**config.mk**
```make
export PLATFORM = ihp-sg13g2
export DESIGN_NAME = ili9341_driver
export DESIGN_NICKNAME = d
export VERILOG_FILES = /design/src/rtl/ili9341_pkg.sv /design/src/rtl/ili9341_spi_tx.sv /design/src/rtl/ili9341_driver.sv
export SDC_FILE = /design/constraint.sdc
export NUM_CORES = 1
export LEC_CHECK = 0
export ABC_AREA = 1
export BUFFER_PORTS_ARGS = -buffer_cell sg13g2_buf_4
export CAP_MARGIN = 20
export CORE_UTILIZATION = 60
export CTS_CLUSTER_SIZE = 6
export DETAILED_ROUTE_END_ITERATION = 12
export PLACE_DENSITY = 0.8
export SYNTH_ARGS = -nofsm -noshare
export SYNTH_HDL_FRONTEND = slang
export SYNTH_SLANG_ARGS = --single-unit
```
**constraint.sdc**
```tcl
create_clock -name sysclk -period 3.3 [get_ports sysclk]
set_input_delay 0.495 -clock sysclk [delete_from_list [all_inputs] [get_ports sysclk]]
set_output_delay 0.495 -clock sysclk [all_outputs]
set_load 0.02 [all_outputs]
```
**src/rtl/ili9341_pkg.sv**
```systemverilog
// ili9341_pkg: command bytes, FSM states, RGB565 colours and ROM helpers for the ILI9341 driver
package ili9341_pkg;
  localparam logic [7:0] CMD_SLPOUT = 8'h11, CMD_COLMOD = 8'h3A, CMD_MADCTL = 8'h36, CMD_DISPON = 8'h29;
  localparam logic [7:0] CMD_CASET = 8'h2A, CMD_PASET = 8'h2B, CMD_RAMWR = 8'h2C;
  localparam logic [15:0] RGB_BLACK = 16'h0000, RGB_RED = 16'hF800, RGB_GREEN = 16'h07E0, RGB_BLUE = 16'h001F;
  localparam logic [3:0] INIT_LAST = 4'd5, WIN_LAST = 4'd10;
  typedef enum logic [2:0] {RST_LOW, RST_WAIT, INIT, WIN, FILL, IDLE} state_t;
  typedef struct packed {
    logic       is_data;
    logic [7:0] value;
    logic [7:0] delay_ms;
  } rom_entry_t;
  function automatic rom_entry_t init_rom(input logic [3:0] i);
    case (i)
      4'd0:    return {1'b0, CMD_SLPOUT, 8'd120};
      4'd1:    return {1'b0, CMD_COLMOD, 8'd0};
      4'd2:    return {1'b1, 8'h55, 8'd0};
      4'd3:    return {1'b0, CMD_MADCTL, 8'd0};
      4'd4:    return {1'b1, 8'h48, 8'd0};
      default: return {1'b0, CMD_DISPON, 8'd0};
    endcase
  endfunction
  // full-screen window: columns 0..239, rows 0..319, then memory write
  function automatic rom_entry_t win_rom(input logic [3:0] i);
    case (i)
      4'd0:    return {1'b0, CMD_CASET, 8'd0};
      4'd4:    return {1'b1, 8'hEF, 8'd0};
      4'd5:    return {1'b0, CMD_PASET, 8'd0};
      4'd8:    return {1'b1, 8'h01, 8'd0};
      4'd9:    return {1'b1, 8'h3F, 8'd0};
      4'd10:   return {1'b0, CMD_RAMWR, 8'd0};
      default: return {1'b1, 8'h00, 8'd0};
    endcase
  endfunction
  function automatic logic [15:0] rgb565(input logic [1:0] c);
    return c == 2'd0 ? RGB_BLACK : c == 2'd1 ? RGB_RED : c == 2'd2 ? RGB_GREEN : RGB_BLUE;
  endfunction
endpackage

```
**src/rtl/ili9341_spi_tx.sv**
```systemverilog
// ili9341_spi_tx: SPI mode-0 byte serializer, MSB first; cs framing plus a cs-high guard
// half-period before done, so back-to-back bytes always see cs high between them.
module ili9341_spi_tx
  #(parameter int SPI_DIV = 4)
  (
  input  logic       clk,
  input  logic       rst_n,
  input  logic       start,
  input  logic       dc,
  input  logic [7:0] data,
  output logic       busy,
  output logic       done,
  output logic       dc_hold,
  output logic       cs,
  output logic       sclk,
  output logic       din
);
  logic [7:0] div, sh;
  logic [4:0] ph;
  logic tick;
  assign tick = div == 8'(SPI_DIV - 1);
  // ph: 0 setup, 1..16 alternating high/low halves, 17 cs-high guard
  always_ff @(posedge clk or negedge rst_n)
    if (!rst_n) begin
      busy <= 1'b0;
      done <= 1'b0;
      dc_hold <= 1'b0;
      cs <= 1'b1;
      sclk <= 1'b0;
      din <= 1'b0;
      sh <= '0;
      ph <= '0;
      div <= '0;
    end else begin
      done <= 1'b0;
      if (!busy) begin
        if (start) begin
          busy <= 1'b1;
          cs <= 1'b0;
          dc_hold <= dc;
          sh <= data;
          din <= data[7];
          ph <= '0;
          div <= '0;
        end
      end else if (!tick) div <= div + 8'd1;
      else begin
        div <= '0;
        ph <= ph + 5'd1;
        sclk <= !ph[0] && ph < 5'd15;
        cs <= ph >= 5'd16;
        if (ph[0] && ph < 5'd14) begin
          sh <= sh << 1;
          din <= sh[6];
        end
        if (ph == 5'd17) begin
          busy <= 1'b0;
          done <= 1'b1;
        end
      end
    end
endmodule

```
**src/rtl/ili9341_driver.sv**
```systemverilog
// ili9341_driver: ILI9341 SPI panel reset/init, then solid-colour fill chosen by btn, repainted on change.
// Define ILI9341_DEBOUNCE_EN to filter btn over DEBOUNCE_CYC samples; FILL_PIXELS is pixels per repaint.
module ili9341_driver
  import ili9341_pkg::*;
  #(
  parameter int CLK_HZ       = 100_000_000,
  parameter int SPI_DIV      = 4,
  parameter int DELAY_DIV    = 1,
  parameter int DEBOUNCE_CYC = 1_000_000,
  parameter int FILL_PIXELS  = 76800
  ) (
  input  logic       sysclk,
  input  logic       rst_n,
  input  logic [1:0] btn,
  output logic       tft_bl,
  output logic       tft_rst,
  output logic       tft_dc,
  output logic       tft_cs,
  output logic       tft_clk,
  output logic       tft_din
);
  localparam int RST_CYC = CLK_HZ / 100_000 / DELAY_DIV > 0 ? CLK_HZ / 100_000 / DELAY_DIV : 1;
  localparam int MS_CYC = CLK_HZ / 1000 / DELAY_DIV > 0 ? CLK_HZ / 1000 / DELAY_DIV : 1;
  localparam logic [31:0] MS_W = 32'(MS_CYC);
  localparam logic [31:0] WAIT_LOAD = 32'(120 * MS_CYC - 1);
  localparam logic [16:0] TERM = 17'(FILL_PIXELS - 1);
  state_t state, nxt;
  logic [1:0] b1, b2, btn_s, colour;
  logic [3:0] idx;
  logic [31:0] tmr;
  logic [16:0] pix;
  logic lo, start, busy, done;
  logic [15:0] rgb;
  rom_entry_t ent;
`ifdef ILI9341_DEBOUNCE_EN
  logic [1:0] cand;
  logic [31:0] cnt;
  always_ff @(posedge sysclk or negedge rst_n)
    if (!rst_n) begin
      cand <= '0;
      cnt <= '0;
      btn_s <= '0;
    end else if (b2 != cand) begin
      cand <= b2;
      cnt <= '0;
    end else if (cnt == 32'(DEBOUNCE_CYC - 1)) btn_s <= cand;
    else cnt <= cnt + 32'd1;
`else
  assign btn_s = b2;
`endif
  always_comb begin
    rgb = rgb565(colour);
    ent = state == INIT ? init_rom(idx) : state == WIN ? win_rom(idx) :
          rom_entry_t'({1'b1, lo ? rgb[7:0] : rgb[15:8], 8'd0});
    start = (state == INIT || state == WIN || state == FILL) && !busy && !done && tmr == '0;
    nxt = state;
    case (state)
      RST_LOW:  if (tmr == '0) nxt = RST_WAIT;
      RST_WAIT: if (tmr == '0) nxt = INIT;
      INIT:     if (done && idx == INIT_LAST) nxt = WIN;
      WIN:      if (done && idx == WIN_LAST) nxt = FILL;
      FILL:     if (done && lo && pix == TERM) nxt = IDLE;
      IDLE:     if (btn_s != colour) nxt = WIN;
      default:  nxt = RST_LOW;
    endcase
  end
  always_ff @(posedge sysclk or negedge rst_n)
    if (!rst_n) state <= RST_LOW;
    else state <= nxt;
  always_ff @(posedge sysclk or negedge rst_n)
    if (!rst_n) begin
      b1 <= '0;
      b2 <= '0;
      colour <= '0;
      idx <= '0;
      tmr <= 32'(RST_CYC - 1);
      pix <= '0;
      lo <= 1'b0;
      tft_rst <= 1'b0;
      tft_bl <= 1'b0;
    end else begin
      b1 <= btn;
      b2 <= b1;
      tmr <= tmr != '0 ? tmr - 32'd1 : '0;
      if (state == RST_LOW && nxt == RST_WAIT) begin
        tft_rst <= 1'b1;
        tmr <= WAIT_LOAD;
      end
      if (nxt == WIN && state != WIN) colour <= btn_s;
      if (done && state == INIT) begin
        idx <= idx == INIT_LAST ? 4'd0 : idx + 4'd1;
        if (ent.delay_ms != 8'd0) tmr <= 32'(ent.delay_ms) * MS_W - 32'd1;
        if (idx == INIT_LAST) tft_bl <= 1'b1;
      end
      if (done && state == WIN) idx <= idx == WIN_LAST ? 4'd0 : idx + 4'd1;
      if (done && state == FILL) begin
        lo <= !lo;
        if (lo) pix <= pix == TERM ? 17'd0 : pix + 17'd1;
      end
    end
  ili9341_spi_tx #(.SPI_DIV(SPI_DIV)) u_spi (
    .clk(sysclk),
    .rst_n(rst_n),
    .start(start),
    .dc(ent.is_data),
    .data(ent.value),
    .busy(busy),
    .done(done),
    .dc_hold(tft_dc),
    .cs(tft_cs),
    .sclk(tft_clk),
    .din(tft_din)
  );
endmodule

```
# After elaboration in Yosys (flattened, before gate mapping)
# Cells that the tools add are included.
[classes]
n_bitwise = 1
n_mul = 1
add_sub_neg = 6
order_cmp = 3
muxes = 48
reduce_logical = 34
eq_ne = 24
[op_table]
columns = ["op", "n"]
rows = [
  ["32-bit 2-to-1 mux", 4],
  ["17-bit one-hot mux with 6 select lines", 1],
  ["17-bit one-hot mux with 5 select lines", 1],
  ["17-bit 2-to-1 mux", 3],
  ["32-bit logical NOT", 1],
  ["16-bit 2-to-1 mux", 2],
  ["8-bit 2-to-1 mux", 4],
  ["32-bit nonzero test", 1],
  ["32-bit by 1-bit subtractor with 32-bit output, second input constant", 1],
  ["7-bit 2-to-1 mux", 4],
  ["25-bit by 1-bit subtractor with 26-bit output, second input constant", 1],
  ["8-bit by 12-bit multiplier with 20-bit output, second input constant", 1],
  ["3-bit 2-to-1 mux", 6],
  ["3-bit one-hot mux with 6 select lines", 1],
  ["17-bit by 1-bit adder with 17-bit output, second input constant", 1],
  ["17-bit == test, second input constant", 1],
  ["4-bit 2-to-1 mux", 4],
  ["5-bit 2-to-1 mux", 3],
  ["1-bit logical AND", 14],
  ["1-bit 2-to-1 mux", 14],
  ["4-bit == test, second input constant", 3],
  ["11-bit 2-to-1 mux", 1],
  ["5-bit by 4-bit < comparator with 1-bit output, second input constant", 2],
  ["2-bit AND reduction", 5],
  ["other kinds (26)", 38],
]
[totals]
reg_bits = 91
output_inout_bits = 6

# Logic depth before layout (Yosys ltp)
# Gate-level depths: netlist (run 1).
[depth]
word_depth = 11
depth_mapped = 17
ltp_nobuf = 17

# Hierarchy
# A second synthesis (run 1) with hierarchy kept.
[hier_totals]
hier_cells = 517
hier_area_um2 = 8197.2
[modules_own_cells]
columns = ["module", "n_inst", "cells_each", "area_per_inst_um2", "seq_area_each_um2"]
rows = [
  ["ili9341_driver", 1, 358, 5795.1, 3184.3],
  ["ili9341_spi_tx", 1, 159, 2402.2, 1273.7],
]

# Least setup slack after synthesis (run 1)
# Ideal clock, no wire load.
[synth_timing]
path_type = "register -> register"
start = "reg tmr[0]"
end = "reg u_spi.sh[2]"
arrival_time_ps = 1886
setup_time_ps = 127
path_stages_with_launch = 16
period_less_slack_ps = 2014
n_path_buf = 3
setup_slack_ps = 1286
cell_sequence = "dfrbpq_1 -> nand2_2 -> nor3_2 -> nand4_1 -> nor3_2 -> nand3_1 -> nor3_2 -> nand3_1 -> nor3_2 -> buf_8 -> nand3_1 -> buf_4 -> nand2_2 -> nand2_2 -> buf_4 -> o21ai_1"
[synth_via]
elab_chain_len = 4
[synth_rtl]
columns = ["element", "line", "text"]
rows = [
  ["start, declared", "ili9341_driver.sv:30", "logic [31:0] tmr;"],
  ["start signal, assigned", "ili9341_driver.sv:76", "tmr <= 32'(RST_CYC - 1);"],
  ["start signal, assigned", "ili9341_driver.sv:84", "tmr <= tmr != '0 ? tmr - 32'd1 : '0;"],
  ["start signal, assigned", "ili9341_driver.sv:92", "if (ent.delay_ms != 8'd0) tmr <= 32'(ent.delay_ms) * MS_W - 32'd1;"],
  ["32-bit logical NOT", "ili9341_driver.sv:55", "start = (state == INIT || state == WIN || state == FILL) && !busy && !done && tmr == '0;"],
  ["1-bit logical AND", "ili9341_driver.sv:55", ""],
  ["2-bit nonzero test (no line)", "-", ""],
  ["3-bit AND reduction (no line)", "-", ""],
  ["end signal, assigned", "ili9341_spi_tx.sv:41", "sh <= data;"],
  ["end signal, assigned", "ili9341_spi_tx.sv:53", "sh <= sh << 1;"],
  ["end, declared", "ili9341_spi_tx.sv:18", "logic [7:0] div, sh;"],
]
# Every way passes these cells.
# A chain may end at the register's enable or synchronous reset.

# Final worst setup path (run 1)
[layout_timing]
start = "reg tmr[0]"
end = "reg u_spi.din"
[layout_via]
elab_chain_len = 4
[layout_rtl]
columns = ["element", "line", "text"]
rows = [
  ["32-bit logical NOT", "ili9341_driver.sv:55", ""],
  ["1-bit logical AND", "ili9341_driver.sv:55", ""],
  ["2-bit nonzero test (no line)", "-", ""],
  ["3-bit AND reduction (no line)", "-", ""],
  ["end signal, assigned", "ili9341_spi_tx.sv:42", "din <= data[7];"],
  ["end signal, assigned", "ili9341_spi_tx.sv:54", "din <= sh[6];"],
  ["end, declared", "ili9341_spi_tx.sv:16", "output logic din"],
]
# Every way passes these cells.

==> impl_table.tex, run 1 <==
\begin{tabular}{lr}
\hline
Metric & Value \\
\hline
\multicolumn{2}{l}{\textbf{Clocking}} \\
\quad Clock sinks & 91 \\
\quad Root Buffer & sg13g2\_buf\_4 \\
\quad Post-CTS Hold Buffers & 0 \\
\quad TritonCTS Buffers & 17 \\
\quad Level count of the clock H-tree & 4 \\
\quad CTS tree & built \\
\quad Clock input transition at the sequential cells of the worst setup and hold paths & 0.03 ns \\
\quad Maximum clock path buffer count & 2 \\
\quad CTS-repair resized insts & 0 \\
\quad Clock insertion delay at the later pin of the skew report & 0.34 ns \\
\quad Postcts setup bufs & 0 \\
\multicolumn{2}{l}{\textbf{Critical path}} \\
\quad Worst Setup Start Kind & flop \\
\quad Worst Reg-to-Reg Cells & 13 \\
\quad Crit path top cell by count & sg13g2\_nor3\_2 \\
\quad Type of destination of the critical path & flop \\
\quad Crit path required time & around 3.5 ns \\
\quad CP peak stage delay & 0.35 ns \\
\quad Cells along the critical path & nand2\_2, nor3\_2, nand4\_1, nor3\_2, nand3\_1, nor3\_2, nand3\_1, nor3\_2, nand3\_1, nand2\_2, nand2\_2, buf\_1, o21ai\_1 \\
\quad Worst-path fanout max & 8 \\
\quad Data arrival time at the worst-slack endpoint & about 2.9 ns \\
\quad Setup Crit Path Kind & reg -> reg \\
\quad Cell type of the slowest stage on the worst timing path & sg13g2\_nand3\_1 \\
\multicolumn{2}{l}{\textbf{Pwr}} \\
\quad Clock share of power & 29.6\% \\
\quad Cell Pwr Density & 238.4 nW/µm² \\
\quad Internal cell power & 1.860 mW \\
\quad Peak VDD IR & 2.789 mV \\
\quad Leakage power & $\sim$320 nW \\
\quad Power spent charging and discharging nets & 277.4 µW \\
\quad Combinational fraction of design power & 0.9\% \\
\quad Total power after layout & 2.138 mW \\
\quad Fraction of power spent switching nets & around an eighth \\
\quad Sequential Power Share & 69.5\% \\
\multicolumn{2}{l}{\textbf{Final layout}} \\
\quad Share of post-route cells with drive strength above 1 & 7.071\% \\
\quad Ant diodes & 0 \\
\quad Layout filler cell count & 633 \\
\quad Post-layout nets & 595 \\
\quad Synthesis-to-layout area growth & 7.692\% \\
\multicolumn{2}{l}{\textbf{Floorplanning}} \\
\quad Count of boundary I/O pins & 10 \\
\quad Floorplan row count & 30 \\
\quad Horizontal extent of the die & 152.8 µm \\
\quad Vertical die dimension & around 150 µm \\
\quad Number of well taps & 0 \\
\quad Initial standard-cell utilization of the core & a little over three fifths \\
\quad Floorplan die area & 23350 µm² \\
\quad Core footprint & between 10000 and 15000 µm² \\
\multicolumn{2}{l}{\textbf{Route}} \\
\quad Total vias in the final route & $\sim$3700 \\
\quad WL/cell & 20.17 µm \\
\quad First DRT Iteration DRCs & 203 \\
\quad Count of antenna-violating nets left after detailed routing & 0 \\
\quad Final WL & 11.98 mm \\
\quad Routed vias/inst & 6.162 \\
\quad DRC errors left & 0 \\
\quad Number of search-and-repair iterations in the first detailed-routing pass & 4 \\
\multicolumn{2}{l}{\textbf{GRT}} \\
\quad Metal3 routing resource usage after global routing & a little under an eighth \\
\quad Number of antenna violations at the first check in global routing & 0 \\
\quad Metal4 GRT Util & 0\% \\
\quad GR Util All Layers & 7.483\% \\
\quad Pin count of the biggest net entering global routing & 17 \\
\quad Global-route wire length before repair & 20.85 mm \\
\quad Busiest layer in global routing & Metal2 \\
\quad Via count of the first global-routing pass & 3692 \\
\quad Global routing usage on Metal2 & 19.08\% \\
\quad Aggregate global routing overflow & 0 \\
\multicolumn{2}{l}{\textbf{Synthesis}} \\
\quad Synthesized flop and latch total & 91 \\
\quad Number of unique standard cell types used by synthesis & 30 \\
\quad Register area share after synthesis & 53.54\% \\
\quad Number of warnings issued by yosys & 1 \\
\quad Instance count of the mapped netlist & 546 \\
\quad Post-synthesis cell area & between 8000 and 9000 µm² \\
\quad Synthesized netlist net count & 550 \\
\quad Average cell area after synthesis & 15.25 µm² \\
\multicolumn{2}{l}{\textbf{Placement}} \\
\quad Routability Congestion & 0.4606 \\
\quad PortBufs & 9 \\
\quad HPWL after detailed placement & 9.144 mm \\
\multicolumn{2}{l}{\textbf{STA}} \\
\quad Share of the clock period used by the worst path & $\sim$80\% \\
\quad Number of max-fanout violations in the final report & 1 \\
\quad Count of final hold-check violations & 0 \\
\quad RSZ-0062 raised after global routing & no \\
\quad Top achievable clock speed & 374.3 MHz \\
\quad Shortest period the worst path allows & 2.672 ns \\
\quad Total setup violations reported at the end of the flow & 0 \\
\quad Total negative setup slack & 0 ns \\
\quad Final clock skew & between 0.015 and 0.02 ns \\
\quad Max Transition Viols Final & 0 \\
\quad Tightest Pin Transition & 0.3474 ns \\
\quad Relative slew slack & between 80\% and 90\% \\
\multicolumn{2}{l}{\textbf{Status}} \\
\quad Failing checks & max-fanout violations \\
\quad Run status & finished with violations \\
\multicolumn{2}{l}{\textbf{Min path}} \\
\quad Path category of the worst min-delay check & reg -> reg \\
\quad Hold-critical path depth & 0 \\
\multicolumn{2}{l}{\textbf{Flow run}} \\
\quad Max Cap Violations & 0 \\
\hline
\end{tabular}
-- power by group through the flow --
stage	Clock, mW	Sequential (mW)	Combinational (mW)
2_1_floorplan	0	1.50	0.000832
3_3_place_gp	0	1.50	0.0198
3_5_place_dp	0	1.50	0.0202
4_1_cts	0.645	1.49	0.0202
5_1_grt	0.689	1.48	0.0221
6_report	0.632	1.49	0.0197
-- layout by cell type, fill, tap and decap left out, drive strengths merged --
master / instances
xor2: 3
a221oi: 1
a22oi: 3
o21ai: 43
a21oi: 35
a21o: 6
or2: 4
buf: 52
and3: 3
nor2b: 8
dfrbpq: 91
nand3b: 2
nand2: 88
inv: 81
nand3: 35
nand2b: 11
nand4: 8
and2: 7
nor3: 24
nor4: 9
xnor2: 18
nor2: 62
-- worst max-delay path, delay by kind of cell, from the launching register on --
| family | cells | cell delay, ns |
|---|---|---|
| simple gates | 11 | 2.05 |
| flops | 1 | 0.20 |
| buf+inv | 1 | 0.16 |
| compound gates | 1 | 0.11 |
-- per-stage QoR --
step	cells	hold WS (ns)	area [µm²]	worst slack (ns)	util [%]
2_1_floorplan	546	0.1836	8326	1.286	-
6_report	594	0.1935	8967	0.6280	67.51
3_3_place_gp	572	0.1844	8548	0.8497	64.36
3_5_place_dp	572	0.1842	8548	0.6574	64.36
4_1_cts	594	0.1940	8967	0.6206	67.51
5_1_grt	594	0.2025	8967	0.2719	67.51
-- sequential cells by signal (all words and copies together), names as in the netlist, 2 cells and up --
name / flops
idx: 4
u_spi.sh: 7
u_spi.ph: 5
colour: 2
u_spi.div: 8
tmr: 32
b1: 2
pix: 17
state: 3
b2: 2
-- layer usage --
metal   vias up  wire, µm
Metal5        -        22
Metal4        2       442
Metal3       79      5177
Metal2     1632      6338
Metal1     1947         -
-- cell type report --
cell class	count	area [µm²]	share of cell area, %
Sequential cell	91	4458	49.72
Clock inverter	5	27.22	0.3035
Clock buffer	17	391.9	4.371
Timing Repair Buffer	35	319.3	3.561
Multi-Input combinational cell	370	3353	37.39
Inverter	76	417.3	4.654
-- cells by family (layout without fill, tap and decap cells) --
| group | after synthesis | in the layout | synth area share (%) |
|---|---|---|---|
| compound gates | 88 | 88 | 9.979 |
| flops | 91 | 91 | 53.54 |
| simple gates | 261 | 261 | 26.63 |
| xor+xnor | 21 | 21 | 3.661 |
| buf+inv | 85 | 133 | 6.189 |
-- synth_stat cells, drive strengths merged --
cell,number,area [µm²]
nor2,62,453.6
a21oi,35,317.5
nand2,88,660.4
buf,9,97.98
nand4,8,87.09
xnor2,18,261.3
nor3,24,261.3
inv,76,417.3
a221oi,1,14.52
dfrbpq,91,4458
and3,3,38.10
and2,7,63.50
a22oi,3,32.55
o21ai,43,390.1
or2,4,36.29
nand3,35,317.5
a21o,6,76.20
nor2b,8,76.20
nand2b,11,99.79
xor2,3,43.55
nor4,9,97.98
nand3b,2,25.40
-- final timing paths --
check	from	end	slack, ns
max reg2reg	tmr[0]$_DFF_PN1_	u_spi.din$_DFFE_PN0P_	0.63
min	b1[0]$_DFF_PN0_	b2[0]$_DFF_PN0_	0.19
max in group asynchronous	rst_n	state[1]$_DFF_PN0_	2.17
min reg2reg	b1[0]$_DFF_PN0_	b2[0]$_DFF_PN0_	0.19
min in group asynchronous	rst_n	u_spi.sh[4]$_DFFE_PN0P_	0.37
max	tmr[0]$_DFF_PN1_	u_spi.din$_DFFE_PN0P_	0.63
Power figures use the tool's default switching activity.
==> run 2: changes to the inputs <==
clock period = 2.5 ns   (was 3.3 ns; I/O delays follow)
==> impl_table.tex, run 2 (synthesis gave the netlist of run 1 again) <==
\begin{tabular}{lr}
\hline
Metric & Value \\
\hline
\multicolumn{2}{l}{\textbf{GRT}} \\
\quad Metal4 GRT Util & 0\% (unchanged) \\
\quad Pin count of the biggest net entering global routing & 17 (unchanged) \\
\quad Metal3 routing resource usage after global routing & 12.03\% (+0.30 points) \\
\quad GR Util All Layers & 7.517\% (+0.034 points) \\
\quad Global routing usage on Metal2 & 18.84\% (-0.23 points) \\
\quad Via count of the first global-routing pass & 3720 (+0.76\%) \\
\quad Aggregate global routing overflow & 0 (unchanged) \\
\quad Global-route wire length before repair & 21.01 mm (+0.76\%) \\
\quad Number of antenna violations at the first check in global routing & 0 (unchanged) \\
\quad Busiest layer in global routing & Metal2 \\
\multicolumn{2}{l}{\textbf{Min path}} \\
\quad Path category of the worst min-delay check & in -> reg \\
\quad Hold-critical path depth & 1 (+1) \\
\multicolumn{2}{l}{\textbf{Placement}} \\
\quad Post-detailed-placement cell area & 8569 µm² (+0.25\%) \\
\quad HPWL after detailed placement & 9.315 mm (+1.9\%) \\
\quad Minimum setup slack after placement & 0.2387 ns (-0.4186 ns) \\
\quad PortBufs & 9 (unchanged) \\
\quad Routability Congestion & 0.4616 (+0.22\%) \\
\multicolumn{2}{l}{\textbf{Route}} \\
\quad Count of antenna-violating nets left after detailed routing & 0 (unchanged) \\
\quad Number of search-and-repair iterations in the first detailed-routing pass & 4 (unchanged) \\
\quad Total vias in the final route & 3697 (+1.0\%) \\
\quad Routed vias/inst & 6.151 (-0.17\%) \\
\quad DRC errors left & 0 (unchanged) \\
\quad Final WL & 12.27 mm (+2.4\%) \\
\quad WL/cell & 20.42 µm (+1.2\%) \\
\quad First DRT Iteration DRCs & 226 (+11\%) \\
\multicolumn{2}{l}{\textbf{Floorplanning}} \\
\quad Floorplan row count & 30 (unchanged) \\
\quad Core footprint & 13280 µm² (unchanged) \\
\quad Floorplan die area & 23350 µm² (unchanged) \\
\quad Count of boundary I/O pins & 10 (unchanged) \\
\quad Horizontal extent of the die & 152.8 µm (unchanged) \\
\quad Number of well taps & 0 (unchanged) \\
\quad Vertical die dimension & 152.8 µm (unchanged) \\
\quad Initial standard-cell utilization of the core & 62.69\% (unchanged) \\
\multicolumn{2}{l}{\textbf{Pwr}} \\
\quad Cell Pwr Density & 313.9 nW/µm² (+32\%) \\
\quad Total power after layout & 2.832 mW (+32\%) \\
\quad Leakage power & 316.7 nW (about the same) \\
\quad Peak VDD IR & 7.271 mV (+160\%) \\
\multicolumn{2}{l}{\textbf{Status}} \\
\quad Failing checks & max-fanout violations \\
\quad Run status & finished with violations \\
\multicolumn{2}{l}{\textbf{STA}} \\
\quad Top achievable clock speed & 444.9 MHz (+19\%) \\
\quad Tightest Pin Transition & 0.2715 ns (-0.07590 ns) \\
\quad Share of the clock period used by the worst path & 89.90\% (+8.9 points) \\
\quad Count of final hold-check violations & 0 (unchanged) \\
\quad Relative slew slack & 89.17\% (+3.0 points) \\
\quad Number of max-fanout violations in the final report & 1 (unchanged) \\
\quad Total setup violations reported at the end of the flow & 0 (unchanged) \\
\quad Post-route setup slack & 0.2524 ns (-0.3756 ns) \\
\quad Final clock skew & 0.006885 ns (-0.008447 ns) \\
\quad Total negative setup slack & 0 ns (unchanged) \\
\quad Max Transition Viols Final & 0 (unchanged) \\
\quad Shortest period the worst path allows & 2.248 ns (-0.4244 ns) \\
\multicolumn{2}{l}{\textbf{Final layout}} \\
\quad Registers with the highest flip-flop counts & tmr (32), pix (17), u\_spi.div (8) \\
\quad Commonest cells after routing, fill and taps aside & 91 x sg13g2\_dfrbpq\_1, 82 x sg13g2\_nand2\_1, 79 x sg13g2\_inv\_1 \\
\quad Finished Cell Area & 9021 µm² (+0.61\%) \\
\quad Most common library cell in the layout ignoring fill and taps & sg13g2\_dfrbpq\_1 \\
\quad Area taken by multi-input logic gates & 3357 µm² (+0.11\%) \\
\quad Layout filler cell count & 619 (-2.2\%) \\
\quad Post-layout nets & 602 (+1.2\%) \\
\quad Register containing the most flip-flops in the final layout & tmr \\
\quad Flip-flop count of the largest register, all copies and words added & 32 (unchanged) \\
\quad Ant diodes & 0 (unchanged) \\
\quad Synthesis-to-layout area growth & 8.346\% \\
\quad Share of post-route cells with drive strength above 1 & 7.155\% (+0.084 points) \\
\quad FF+latch area & 4458 µm² (unchanged) \\
\multicolumn{2}{l}{\textbf{Clocking}} \\
\quad TritonCTS Buffers & 17 (unchanged) \\
\quad Root Buffer & sg13g2\_buf\_4 \\
\quad Clock insertion delay at the later pin of the skew report & 0.34 ns (about the same) \\
\quad Level count of the clock H-tree & 4 (unchanged) \\
\quad Maximum clock path buffer count & 2 (unchanged) \\
\quad Clock sinks & 91 (unchanged) \\
\quad Clock input transition at the sequential cells of the worst setup and hold paths & 0.03 ns (about the same) \\
\quad CTS tree & built \\
\multicolumn{2}{l}{\textbf{Critical path}} \\
\quad Crit path top cell by count & sg13g2\_nor3\_2 \\
\quad Worst Setup Start Kind & flop \\
\quad Setup Crit Path Kind & reg -> reg \\
\quad Worst Reg-to-Reg Cells & 13 (unchanged) \\
\quad Type of destination of the critical path & flop \\
\quad Crit path required time & 2.71 ns (-0.79 ns) \\
\quad Worst-path fanout max & 8 (unchanged) \\
\quad Cells along the critical path & nand2\_2, nor3\_2, nand4\_1, nor3\_2, nand3\_1, nor3\_2, nand3\_1, nor3\_2, buf\_1, nor2\_1, inv\_1, buf\_1, nor2\_1 \\
\quad CP peak stage delay & 0.22 ns (-0.13 ns) \\
\quad Cell type of the slowest stage on the worst timing path & sg13g2\_nand3\_1 \\
\quad Data arrival time at the worst-slack endpoint & 2.46 ns (-0.41 ns) \\
\multicolumn{2}{l}{\textbf{Flow run}} \\
\quad Max Cap Violations & 0 (unchanged) \\
\hline
\end{tabular}
-- run 2: layer usage --
metal	share of wire [%]	vias to the layer above	wire length (µm)
Metal1	-	1961	-
Metal2	52	1650	6433
Metal3	45	86	5511
Metal4	2.7	0	326
Metal5	0	-	0
-- run 2: stage by stage --
step	cells	hold slack, ns	util (%)
6_report	601	0.1295	67.92
5_1_grt	601	0.09178	67.92
3_3_place_gp	575	0.1848	64.52
4_1_cts	597	0.1110	67.68
2_1_floorplan	546	0.1836	-
3_5_place_dp	575	0.1858	64.52
-- run 2: what timing repair did --
item | CTS | global route
setup buffers | 0 | 4
hold buffers | 0 | 0
resized for setup | 0 | 1
endpoints found under the setup margin | 0 | 26
-- run 2: worst paths after layout --
path / from / endpoint / slack (ns)
max in group asynchronous: rst_n / tmr[8]$_DFF_PN1_ / 1.57
setup / recovery: tmr[0]$_DFF_PN1_ / tmr[27]$_DFF_PN0_ / 0.25
hold / removal: btn[1] / b1[1]$_DFF_PN0_ / 0.13
hold reg to reg: b1[1]$_DFF_PN0_ / b2[1]$_DFF_PN0_ / 0.19
min in group asynchronous: rst_n / tmr[29]$_DFF_PN0_ / 0.45
setup reg to reg: tmr[0]$_DFF_PN1_ / tmr[27]$_DFF_PN0_ / 0.25
-- run 2: layout make-up --
cell class / instances / share of cell area [%]
Clock buffer: 17 / 4.344
Multi-Input combinational cell: 370 / 37.21
Inverter: 76 / 4.626
Clock inverter: 5 / 0.3017
Sequential cell: 91 / 49.42
Timing Repair Buffer: 42 / 4.103
-- run 2: power breakdown --
| part | internal (mW) | switching, mW | total, mW |
|---|---|---|---|
| registers | 1.96 | 0.000817 | 1.96 |
| logic | 0.00607 | 0.0200 | 0.0261 |
| clock network | 0.488 | 0.356 | 0.844 |
| total | 2.46 | 0.376 | 2.83 |
-- run 2: worst max-delay path, delay by kind of cell (launching register included) --
| kind | cells | cell delay [ns] |
|---|---|---|
| buf+inv | 3 | 0.51 |
| simple gates | 10 | 1.41 |
| flops | 1 | 0.21 |
